**src/rtl/pipeline_pkg.sv**
```systemverilog
// Shared types for the EX/MEM/WB pipeline register bank.
// Defines the writeback-source encoding and the per-stage payload struct.
package pipeline_pkg;

  localparam int unsigned DataW = 32;
  localparam int unsigned AddrW = 5;

  typedef enum logic [1:0] {
    ALU  = 2'b00,
    LOAD = 2'b01,
    PC4  = 2'b10
  } wb_sel_e;

  typedef struct packed {
    logic             valid;
    logic [AddrW-1:0] rd_addr;
    logic             rd_wren;
    wb_sel_e          wb_sel;
    logic             mem_req;
    logic [DataW-1:0] alu_result;
    logic [DataW-1:0] pc4;
  } stage_t;

endpackage

```
**src/rtl/pipe_stage_reg.sv**
```systemverilog
// One pipeline stage register holding a stage_t payload.
// Hold freezes the stage; flush loads an all-zero bubble.
module pipe_stage_reg
  import pipeline_pkg::*;
(
  input  logic   i_clk,
  input  logic   i_rst_n,
  input  logic   i_hold,
  input  logic   i_flush,
  input  stage_t i_d,
  output stage_t o_q
);

  stage_t q;

  always_ff @(posedge i_clk or negedge i_rst_n) begin
    if (!i_rst_n) begin
      q <= '0;
    end else if (i_hold) begin
      q <= q;
    end else if (i_flush) begin
      q <= '0;
    end else begin
      q <= i_d;
    end
  end

  assign o_q = q;

endmodule

```
**src/rtl/ex_mem_wb_pipe.sv**
```systemverilog
// EX/MEM and MEM/WB pipeline registers with LSU hold, flush, forwarding
// data selection and load-use hazard detection.
module ex_mem_wb_pipe
  import pipeline_pkg::*;
#(
  parameter int unsigned DW = DataW,  // must equal DataW; stage_t is sized by the package
  parameter int unsigned AW = AddrW
) (
  input  logic          i_clk,
  input  logic          i_rst_n,
  input  logic          i_ex_valid,
  input  logic [AW-1:0] i_ex_rd_addr,
  input  logic          i_ex_rd_wren,
  input  logic [1:0]    i_ex_wb_sel,
  input  logic          i_ex_mem_req,
  input  logic [DW-1:0] i_ex_alu_result,
  input  logic [DW-1:0] i_ex_pc4,
  input  logic          i_flush_ex,
  input  logic [AW-1:0] i_id_rs1_addr,
  input  logic [AW-1:0] i_id_rs2_addr,
  input  logic          i_lsu_ready,
  input  logic [DW-1:0] i_lsu_rdata,
  output logic [AW-1:0] o_mem_rd_addr,
  output logic [AW-1:0] o_wb_rd_addr,
  output logic          o_rd_wren_mem,
  output logic          o_rd_wren_wb,
  output logic [DW-1:0] o_mem_fwd_data,
  output logic [DW-1:0] o_wb_data,
  output logic          o_load_use_stall,
  output logic          o_pipe_hold
);

  stage_t          ex_d;
  stage_t          mem_q;
  stage_t          wb_q;
  logic [DW-1:0]   wb_rdata_q;
  logic            hold;
  logic            unused_wb_mem_req;

  always_comb begin
    ex_d            = '0;
    ex_d.valid      = i_ex_valid;
    ex_d.rd_addr    = i_ex_rd_addr;
    ex_d.rd_wren    = i_ex_rd_wren;
    ex_d.wb_sel     = wb_sel_e'(i_ex_wb_sel);
    ex_d.mem_req    = i_ex_mem_req;
    ex_d.alu_result = i_ex_alu_result;
    ex_d.pc4        = i_ex_pc4;
  end

  assign hold = mem_q.valid & mem_q.mem_req & ~i_lsu_ready;

  pipe_stage_reg u_ex_mem (
    .i_clk   (i_clk),
    .i_rst_n (i_rst_n),
    .i_hold  (hold),
    .i_flush (i_flush_ex),
    .i_d     (ex_d),
    .o_q     (mem_q)
  );

  pipe_stage_reg u_mem_wb (
    .i_clk   (i_clk),
    .i_rst_n (i_rst_n),
    .i_hold  (hold),
    .i_flush (1'b0),
    .i_d     (mem_q),
    .o_q     (wb_q)
  );

  // Any non-hold edge with a valid access is the completing edge, so rdata is taken there.
  always_ff @(posedge i_clk or negedge i_rst_n) begin
    if (!i_rst_n) begin
      wb_rdata_q <= '0;
    end else if (!hold) begin
      wb_rdata_q <= i_lsu_rdata;
    end
  end

  always_comb begin
    o_mem_fwd_data = mem_q.alu_result;
    if (mem_q.wb_sel == PC4) begin
      o_mem_fwd_data = mem_q.pc4;
    end
  end

  always_comb begin
    o_wb_data = wb_q.alu_result;
    case (wb_q.wb_sel)
      LOAD:    o_wb_data = wb_rdata_q;
      PC4:     o_wb_data = wb_q.pc4;
      default: o_wb_data = wb_q.alu_result;
    endcase
  end

  assign o_mem_rd_addr = mem_q.rd_addr;
  assign o_wb_rd_addr  = wb_q.rd_addr;
  assign o_rd_wren_mem = mem_q.valid & mem_q.rd_wren;
  assign o_rd_wren_wb  = wb_q.valid & wb_q.rd_wren;
  assign o_pipe_hold   = hold;

  assign o_load_use_stall = i_ex_valid & i_ex_rd_wren & (i_ex_wb_sel == LOAD)
                          & (i_ex_rd_addr != '0)
                          & ((i_ex_rd_addr == i_id_rs1_addr) | (i_ex_rd_addr == i_id_rs2_addr));

  assign unused_wb_mem_req = wb_q.mem_req;

endmodule

```
**config.mk**
```make
export PLATFORM = asap7
export DESIGN_NAME = ex_mem_wb_pipe
export DESIGN_NICKNAME = d
export VERILOG_FILES = /design/src/rtl/pipeline_pkg.sv /design/src/rtl/pipe_stage_reg.sv /design/src/rtl/ex_mem_wb_pipe.sv
export SDC_FILE = /design/constraint.sdc
export NUM_CORES = 1
export LEC_CHECK = 0
export BUFFER_PORTS_ARGS = -buffer_cell BUFx2_ASAP7_75t_R
export CORE_UTILIZATION = 29
export CORNER = TC
export CTS_CLUSTER_SIZE = 28
export DETAILED_ROUTE_END_ITERATION = 16
export HOLD_SLACK_MARGIN = 5.0
export PLACE_DENSITY = 0.56
export SLEW_MARGIN = 20
export SYNTH_ARGS = -nofsm -noshare
export SYNTH_HDL_FRONTEND = slang
export SYNTH_HIERARCHICAL = 1
export SYNTH_MINIMUM_KEEP_SIZE = 0
export SYNTH_SLANG_ARGS = --single-unit
```
**constraint.sdc**
```tcl
# times in ps, capacitances in fF
create_clock -name i_clk -period 350 [get_ports i_clk]
set_input_delay 52.5 -clock i_clk [delete_from_list [all_inputs] [get_ports i_clk]]
set_output_delay 52.5 -clock i_clk [all_outputs]
set_load 1 [all_outputs]
```
After elaboration in Yosys (flattened, before gate mapping). Index checks and enable logic that the tools add are counted.

Bits in registers: 179. Output and inout bits: 78. Word-level logic and storage cells: 34.

Equal/unequal tests: 6. Mux-type cells: 3. Bitwise gates (word level): 10. Reductions and logical operators: 1.

Operators with widths (count): 2-to-1 mux 74 bit (1); one-hot mux 32 bit (2 select lines) (1); 2-to-1 mux 32 bit (1); equality test 5 bit (2); bitwise AND 1 bit (8); nonzero test 5 bit (1); equality test 2 x 1 -> 1 bit, second input constant (2); equality test 2 bit, second input constant (2); NOT 1 bit (1); OR 1 bit (1).

Longest topological paths before layout. Gate-level depths: netlist (run 1).

Depth after elaboration: 4. Depth in mapped cells: 10.

By module. The synthesis (run 1) kept the hierarchy.

By module, submodules not included: pipe_stage_reg (seq. area each 28.052 sq um, area each 48.930 sq um, cells each 323, instances 2); ex_mem_wb_pipe (seq. area each 12.131 sq um, area each 51.963 sq um, cells each 452, instances 1).

Worst setup path after synthesis (run 1). OpenSTA, ideal clock, no wires.

Kind: reg-to-reg. Start: register u_ex_mem.q (netlist bit u_ex_mem/o_q[73]). End: register u_ex_mem.q (netlist bit u_ex_mem/o_q[10]). Setup slack: 57.7 ps. Required time: 331.2 ps. Stages on the path, launching flop included: 9. Path buffers: 4. Arrival: 273.5 ps. Clock period less this slack: 292.3 ps. Cell sequence: DFFASRHQNx1 > INVx1 > BUFx3 > NAND3x2 > BUFx3 > INVx1 > BUFx2 > BUFx2 > AO21x2.

Longest elaborated chain between the ends: 2.

RTL lines: start: declaration (line pipe_stage_reg.sv:14) `stage_t q;`; start signal: assignment (line pipe_stage_reg.sv:20) `q <= q;`; start signal: assignment (line pipe_stage_reg.sv:24) `q <= i_d;`; bitwise AND 1 bit (2 in a row) (line ex_mem_wb_pipe.sv:51) `assign hold = mem_q.valid & mem_q.mem_req & ~i_lsu_ready;`; via o_pipe_hold (line ex_mem_wb_pipe.sv:30) `output logic o_pipe_hold`.

The timed path passes the listed nets, and every way through them passes these cells. A chain may end at the register's enable or synchronous reset.

Worst setup path after layout (run 1).
Start: register u_mem_wb.q (netlist bit u_mem_wb/o_q[66]). End: output o_wb_data[18].

Longest elaborated chain between the ends: 2.

RTL lines: start: declaration (line pipe_stage_reg.sv:14); start signal: assignment (line pipe_stage_reg.sv:20); start signal: assignment (line pipe_stage_reg.sv:24); equality test 2 bit / equality test 2 x 1 -> 1 bit (equally long branches) (line ex_mem_wb_pipe.sv:89) `case (wb_q.wb_sel)`; one-hot mux 32 bit (2 select lines) (*) (line ex_mem_wb_pipe.sv:89); end: declaration (line ex_mem_wb_pipe.sv:28) `output logic [DW-1:0] o_wb_data,`.

Every way passes the cells marked *; elsewhere a longest branch is shown, timed or not.

==> metrics.cfg, run 1 <==
[flow_run]
cap_viol_max_count=0

[clocking]
clk_latency_ps=88
cts.clk_slew.worst_paths_ps=15
cts_made_buffers=17
cts_tree=done
cts_max_level=4
cts.sinks=179
clock_path_buffers=2
cts_root_buf=BUFx8

[timing]
setup_viol_count_final=25
setup_slack_ps=-8.073
min_period_over_period_pct=102.3
rsz0062_at_grt=true
hold_violations=0
period_needed_ps=358.1
skew_ps=11.78
max_freq_mhz=2793
tightest_slew_ps=187.0
slew_headroom_pct=41.55
setup_tns_ps=-78.75
timing.final.max_slew_violations=0

[drt]
finalWirelength_um=4215
avgViaCountPerCell=6.729
vias=11735
dr.pass1.iters=4
avgRoutedWirePerCell_um=2.417
ant_nets=0
initialDrtViolationCount=233
drcViolationCount=0

[finish]
n_fill_cell=2572
regArea_um2=67.86
antenna_cells=0
syn_to_final_growth_pct=25.40
final_nets=1685
multi_input_area_um2=59.89
drive_gt1_share_pct=41.89

[placement]
gp_congestion=0.5362
port-buffer-count=197
dpl.hpwl_um=2783

[synthesis]
netlist_area_um2=149.2
syn_avg_cell_area_um2=0.1364
synthesis.instances=1094
yosys_warnings=34

[worst_setup_path]
end_kind=output port
worstPathRequired_ps=298
crit_fanout=35
worstSetupPathType=reg2out
cp-start-kind=flip-flop
cp.arrival_ps=306

[global_route]
overflow=0
grtUsageTotal_pct=8.467
grt_pass1_vias=10735
grt_max_degree=77
grt_pass1_wl_um=6312

[die]
die_h_um=24.68
die_area_um2=609.3
ios=198
rows=83
coreArea_um2=507.0
die_x_um=24.68
start_util_pct=29.43

[outcome]
status=complete, but fails checks
violations=negative setup slack

[power]
p_leak_uw=0.1391
vdd_drop_max_uv=3010
p_per_area_nw_per_um2=7546
total_power_uw=1412

[worst_hold_path]
hp-class=in2reg

-- state kept, by name, summed over array words and instances, names as in the netlist --
name and flops:
wb_rdata_q 32, u_ex_mem/o_q 74, u_mem_wb/o_q 73
-- timing repair --
| item | in CTS | in global routing |
|---|---|---|
| resized for setup | 32 | 11 |
| setup buffers | 4 | 0 |
| hold buffers | 119 | 16 |
| pin swaps | 0 | 0 |
| hold endpoints to repair | 152 | 16 |
| endpoints found under the setup margin | 65 | 66 |
-- path summary, 6_finish.rpt --
| kind | slack (ps) | depth (start not counted) | start | endpoint |
|---|---|---|---|---|
| worst max-delay path | -8 | 6 | u_mem_wb/o_q[66] | o_wb_data[18] |
| worst min-delay path | 11 | 3 | i_ex_rd_addr[0] | u_ex_mem/o_q[68] |
| worst max register to register | 65 | 7 | u_ex_mem/o_q[73] | u_ex_mem/o_q[35] |
| worst min register to register | 71 | 2 | u_mem_wb/o_q[31] | u_mem_wb/o_q[31] |
| max in group asynchronous | 220 | 4 | i_rst_n | u_mem_wb/o_q[0] |
| min in group asynchronous | 13 | 3 | i_rst_n | u_mem_wb/o_q[45] |
-- layout make-up --
class,instances,area share (%)
inverter,220,5.290
timing repair buffer,366,15.56
multi-input combinational,601,32.01
clock buffer,17,2.836
clock inverter,15,1.254
tie,180,4.207
sequential,179,36.26
tap,166,2.587
-- layout by cell type (no fill, tap or decap), types with 2 or more instances in the layout --
cell type and n:
AND4x1 32, OA211x2 64, AND3x1 179, XNOR2x2 10, AND2x2 2, AO21x1 70, INVx5 3, BUFx2 321
AND5x1 3, TIEHIx1 179, BUFx16f 16, AO21x2 141, CKINVDCx5p33 3, INVx6 3, BUFx10 5, INVx2 7
BUFx6f 10, BUFx12f 3, INVx4 3, NAND2x1 65, BUFx3 24, INVx1 208, DFFASRHQNx1 179, NOR2x2 32
INVx3 7, BUFx4f 2
-- through the flow --
stage / worst slack (ps) / util [%] / hold WS, ps / std cells / cell area (um^2)
2_1_floorplan: 57.93 / - / 31.34 / 1270 / 156.9
3_3_place_gp: 58.41 / 33.16 / 71.00 / 1573 / 168.1
4_1_cts: -9.810 / 36.61 / 5.136 / 1728 / 185.6
6_report: -8.073 / 36.91 / 11.07 / 1744 / 187.1
3_5_place_dp: 56.83 / 33.16 / 71.11 / 1573 / 168.1
5_1_grt: -21.05 / 36.91 / 5.921 / 1744 / 187.1
-- critical path, cell delays in order, from the launching register on --
cell	delay, ps
DFFASRHQNx1	67
INVx4	28
BUFx12f	32
NAND2x1	13
OA211x2	40
NOR2x2	10
BUFx2	18
-- where the power goes --
part	switching (uW)	internal (uW)	total, uW
Clock	292	349	641
Sequential	11.7	452	464
Combinational	157	150	307
-- routing by layer --
layer	wire length, um	vias up	track usage [%]
M7	0	-	0
M6	0	0	0
M5	128	0	2.480
M4	360	125	2.587
M3	2015	732	16.41
M2	1711	6542	20.11
M1	-	4336	-
Power figures use the tool's default switching activity.
==> run 2: changes to the inputs <==
--- a/config.mk
+++ b/config.mk
@@ -5,13 +5,13 @@
 export SDC_FILE = /design/constraint.sdc
 export NUM_CORES = 1
 export LEC_CHECK = 0
+export ABC_CLOCK_PERIOD_IN_PS = 350
 export BUFFER_PORTS_ARGS = -buffer_cell BUFx2_ASAP7_75t_R
 export CORE_UTILIZATION = 29
 export CORNER = TC
 export CTS_CLUSTER_SIZE = 28
 export DETAILED_ROUTE_END_ITERATION = 16
 export HOLD_SLACK_MARGIN = 5.0
-export PLACE_DENSITY = 0.56
 export SLEW_MARGIN = 20
 export SYNTH_ARGS = -nofsm -noshare
 export SYNTH_HDL_FRONTEND = slang
==> run 2 against run 1 <==
Effect of this change:
- the flow still finishes with violations (negative setup slack)
- final cell count grew 0.11%
- routed wire length rose by 0.47%
- combinational power is 3% higher
- global-route usage about the same
- first-iteration DRC count rose by 64%
- core utilization grew 0.35 points
- final area up 0.94%
- register-to-register slack lost 41 ps
- critical path type unchanged
- largest power group unchanged
==> metrics.cfg, run 2 (synthesis results as in run 1) <==
[finish]
drive_gt1_share_pct=42.09
antenna_cells=0
multi_input_area_um2=60.07
fin_util_pct=37.25
final_cell_mix=BUFx2 (294), INVx1 (209), AND3x1 (179), DFFASRHQNx1 (179), TIEHIx1 (179)
final_nets=1687
regArea_um2=67.86
syn_to_final_growth_pct=26.58
n_fill_cell=2448
largest_reg_flops=74
final_common_cell=BUFx2
design_area_um2=188.9

[die]
die_x_um=24.68
ios=198
die_h_um=24.68
rows=83
start_util_pct=29.43
die_area_um2=609.3
coreArea_um2=507.0

[placement]
dpl_cell_area_um2=167.9
gp_congestion=0.5300
dpl.hpwl_um=2638
port-buffer-count=197

[worst_setup_path]
reg2reg_slack_ps=25
cp-start-kind=flip-flop
reg2reg_to=u_ex_mem/o_q[23]
worstSetupPathType=reg2out
cp.arrival_ps=304
worstRegToRegCells=7
cp_top_family=buffers and inverters
cp_cell_sequence=INVx4, BUFx6f, BUFx12f, NAND2x1, OA211x2, NOR2x2, BUFx3
crit_buf_inv=4
crit_fanout=16
worstPathRequired_ps=298
critPathMaxStageDelay_ps=71
end_kind=output port
r2r-start=u_ex_mem/o_q[73]
crit_slowest_cell=DFFASRHQNx1

[power]
vdd_drop_max_uv=3348
p_leak_uw=0.1450
p_per_area_nw_per_um2=7546
total_power_uw=1425

[drt]
avgRoutedWirePerCell_um=2.426
drcViolationCount=0
vias=11840
m2_length_um=1659
ant_nets=0
initialDrtViolationCount=381
dr.pass1.iters=4
finalWirelength_um=4235
avgViaCountPerCell=6.781
wl_m4_um=408
wl_m3_um=2033

[global_route]
grtUsageTotal_pct=8.466
grt_max_degree=94
grt_pass1_wl_um=6337
grt_pass1_vias=10957
overflow=0

[outcome]
violations=negative setup slack
status=complete, but fails checks

[timing]
period_needed_ps=356.0
rsz0062_at_grt=true
max_freq_mhz=2809
timing.final.max_slew_violations=0
min_period_over_period_pct=101.7
hold_violations=0
tightest_slew_ps=233.8
slew_headroom_pct=26.92
setup_viol_count_final=30
skew_ps=6.727
setup_slack_ps=-6.031
hold_slack_ps=10.91

[worst_hold_path]
min_from=i_lsu_rdata[13]
hp-class=in2reg
whs_endpoint=wb_rdata_q[13]
min_path_cells=3

[clocking]
cts_tree=done
cts_root_buf=BUFx8
cts_made_buffers=17
clk_latency_ps=84
clock_path_buffers=2
cts.clk_slew.worst_paths_ps=14
cts_max_level=4
cts.sinks=179

[flow_run]
cap_viol_max_count=0

-- run 2: layer usage --
metal / vias up / share of wire (%) / track usage [%]
M7: - / 0 / 0
M6: 0 / 0 / 0
M5: 0 / 3.2 / 2.526
M4: 121 / 9.6 / 2.897
M3: 780 / 48 / 16.48
M2: 6599 / 39 / 19.70
M1: 4340 / - / -
-- run 2: tightest hold or removal path, delay by kind of cell --
family	cells	cell delay (ps)
buf+inv	2	33
compound gates	1	20
-- run 2: final cells by class --
type                    count  area share, %
clock buffers              19          2.995
multi-input cells         601          31.80
repair buffers            367          16.39
flip-flops and latches    179          35.92
well taps                 166          2.563
clock inverters            13         0.7642
tie cells                 180          4.168
repair inverters            1        0.03088
inverters                 220          5.365
-- run 2: how the worst max path moves through the flow --
stage	from	to	slack (ps)	cells past startpoint
finish	u_mem_wb/o_q[66]	o_wb_data[25]	-6	7
global route	u_mem_wb/o_q[66]	o_wb_data[26]	-20	7
detailed placement	i_lsu_ready	u_ex_mem/o_q[23]	48	8
CTS	u_mem_wb/o_q[66]	o_wb_data[28]	-12	7
floorplan	u_ex_mem/o_q[73]	u_ex_mem/o_q[10]	58	8
global placement	i_lsu_ready	u_ex_mem/o_q[23]	45	8
-- run 2: power by group --
part | leakage, uW | internal (uW) | total, uW | switching, uW
clock | 0.0104 | 362 | 644 | 282
sequential | 0.0287 | 453 | 464 | 11.5
combinational | 0.106 | 156 | 317 | 161
-- run 2: repair_timing --
action,4_1_cts,5_1_grt
setup buffers,8,1
gates resized for setup,68,22
hold endpoints to repair,152,10
pin swaps,5,3
setup endpoints to repair,65,75
hold buffers,116,10
cloned,8,2
-- run 2: per-stage QoR --
step	setup slack (ps)	TNS (ps)	std cells
6_report	-6.031	-128.3	1746
5_1_grt	-19.77	-561.7	1746
4_1_cts	-12.33	-320.8	1733
3_5_place_dp	48.32	0	1570
3_3_place_gp	44.50	0	1570
2_1_floorplan	57.93	0	1270
==> run 3: changes to the inputs <==
--- a/config.mk
+++ b/config.mk
@@ -5,13 +5,14 @@
 export SDC_FILE = /design/constraint.sdc
 export NUM_CORES = 1
 export LEC_CHECK = 0
-export ABC_CLOCK_PERIOD_IN_PS = 350
+export ABC_CLOCK_PERIOD_IN_PS = 420
 export BUFFER_PORTS_ARGS = -buffer_cell BUFx2_ASAP7_75t_R
-export CORE_UTILIZATION = 29
+export CORE_UTILIZATION = 45
 export CORNER = TC
 export CTS_CLUSTER_SIZE = 28
 export DETAILED_ROUTE_END_ITERATION = 16
 export HOLD_SLACK_MARGIN = 5.0
+export PLACE_DENSITY = 0.68
 export SLEW_MARGIN = 20
 export SYNTH_ARGS = -nofsm -noshare
 export SYNTH_HDL_FRONTEND = slang
==> constraint.sdc (replaced) <==
# times in ps, capacitances in fF
create_clock -name i_clk -period 420 [get_ports i_clk]
set_input_delay 63 -clock i_clk [delete_from_list [all_inputs] [get_ports i_clk]]
set_output_delay 63 -clock i_clk [all_outputs]
set_load 1 [all_outputs]
==> run 3 against run 2 <==
Effect of this change:
- the run now ends clean
- final area is 6.2% lower
- routed wire length is 12% lower
- sequential share of layout area is 2.4 points higher
- worst setup slack better by 21 ps
- critical path type unchanged
==> metrics.cfg, run 3 (synthesis results as in run 1) <==
[outcome]
status=finished clean

[finish]
antenna_cells=0
final_cell_mix=BUFx2 (255), INVx1 (211), AND3x1 (179), DFFASRHQNx1 (179), TIEHIx1 (179)
final_nets=1601
n_fill_cell=1778
multi_input_area_um2=59.89
largest_reg_flops=74
drive_gt1_share_pct=38.42
regArea_um2=67.86
final_common_cell=BUFx2
syn_to_final_growth_pct=18.71

[timing]
setup_viol_count_final=0
timing.final.max_slew_violations=0
slew_headroom_pct=19.70
rsz0062_at_grt=false
skew_ps=5.745
max_freq_mhz=2467
period_needed_ps=405.3
min_period_over_period_pct=96.51
setup_slack_ps=14.65
hold_violations=0
setup_tns_ps=0
tightest_slew_ps=257.0

[power]
p_sw_uw=353.1
power_frac_clock_pct=40.5
p_per_area_nw_per_um2=5915
vdd_drop_max_uv=2317
total_power_uw=1048
p_comb_share_pct=22.8
p_leak_uw=0.1264
switching_share_pct=33.70
internal-power_uw=694.5
seqPwrFrac_pct=36.7

[worst_setup_path]
r2r-start=u_ex_mem/o_q[64]
cp_cell_sequence=INVx5, BUFx6f, NAND2x1, OA211x2, NOR2x2, BUFx2
cp-start-kind=flip-flop
crit_slowest_cell=DFFASRHQNx1
crit_fanout=28
reg2reg_to=u_mem_wb/o_q[48]
worstRegToRegCells=6
critPathMaxStageDelay_ps=75
reg2reg_slack_ps=109
worstSetupPathType=reg2out
worstPathRequired_ps=357
cp.arrival_ps=342
end_kind=output port

[global_route]
grt_max_degree=98
grt_pass1_wl_um=5611
grtUsageTotal_pct=10.91
overflow=0
grt_pass1_vias=10400

[die]
coreArea_um2=328.2
start_util_pct=45.46
die_x_um=20.21
die_area_um2=408.4
rows=67
ios=198
die_h_um=20.21

[clocking]
cts_made_buffers=17
clk_latency_ps=88
cts_root_buf=BUFx4
cts.clk_slew.worst_paths_ps=19
cts_max_level=4
cts_tree=done
cts.sinks=179
clock_path_buffers=2

[placement]
gp_congestion=0.5659
pre_cts_ws_ps=82.58
port-buffer-count=197
dpl.hpwl_um=2343

[drt]
avgRoutedWirePerCell_um=2.281
vias=11434
dr.pass1.iters=5
avgViaCountPerCell=7.023
drcViolationCount=0
initialDrtViolationCount=352
finalWirelength_um=3713
ant_nets=0

[worst_hold_path]
min_path_cells=3
whs_endpoint=u_ex_mem/o_q[30]
min_from=i_ex_pc4[30]
hp-class=in2reg

[flow_run]
cap_viol_max_count=0

run 3: per-stage QoR:
| stage | utilization [%] | hold slack (ps) | cell area (um^2) | std cells |
|---|---|---|---|---|
| after floorplan | - | 41.84 | 156.9 | 1270 |
| after global placement | 50.57 | 71.63 | 166.0 | 1533 |
| after detailed placement | 50.57 | 72.69 | 166.0 | 1533 |
| after CTS | 53.12 | 5.266 | 174.4 | 1600 |
| after global routing | 53.97 | 5.012 | 177.1 | 1628 |
| final | 53.97 | 9.078 | 177.1 | 1628 |
run 3: area by class of cell:
class / count / area share [%]
Sequential cell: 179 / 38.30
Multi-Input combinational cell: 601 / 33.81
Timing Repair Buffer: 281 / 12.35
Inverter: 220 / 5.564
Tie cell: 180 / 4.444
Tap cell: 134 / 2.206
Clock buffer: 19 / 2.132
Clock inverter: 13 / 1.152
Timing Repair inverter: 1 / 0.03292
run 3: what timing repair did:
action / CTS / global route
setup endpoints to repair: 32 / 17
gates cloned: 0 / 1
setup buffers: 0 / 1
hold endpoints to repair: 44 / 27
gates resized for setup: 1 / 1
hold buffers: 35 / 24
run 3: how the worst max path moves through the flow:
| stage | start | endpoint | slack (ps) |
|---|---|---|---|
| after floorplan | u_ex_mem/o_q[73] | u_ex_mem/o_q[10] | 128 |
| after global placement | u_mem_wb/o_q[65] | o_wb_data[11] | 84 |
| after detailed placement | u_mem_wb/o_q[65] | o_wb_data[11] | 83 |
| after CTS | u_mem_wb/o_q[66] | o_wb_data[3] | 9 |
| after global routing | u_mem_wb/o_q[66] | o_wb_data[24] | 5 |
| final | u_mem_wb/o_q[66] | o_wb_data[26] | 15 |
run 3: power by group through the flow:
stage,clock [uW],combinational [uW],sequential [uW]
6_report,424,239,385
5_1_grt,439,251,386
4_1_cts,425,230,385
3_5_place_dp,0,224,394
3_3_place_gp,0,223,394
2_1_floorplan,0,169,393
run 3: routing by layer:
metal  track usage [%]  wire length (um)  vias up
M7                   0                 0        -
M6                   0                 1        0
M5               2.434               103        2
M4               3.489               425      115
M3               21.47              1808      842
M2               26.08              1375     6307
M1                   -                 -     4168
run 3: critical path, delay by kind of cell (launching register included):
| family | cells | cell delay [ps] |
|---|---|---|
| AND/OR/NAND/NOR | 2 | 27 |
| AO/OA/AOI/OAI | 1 | 40 |
| flip-flops | 1 | 75 |
| buffers and inverters | 3 | 93 |
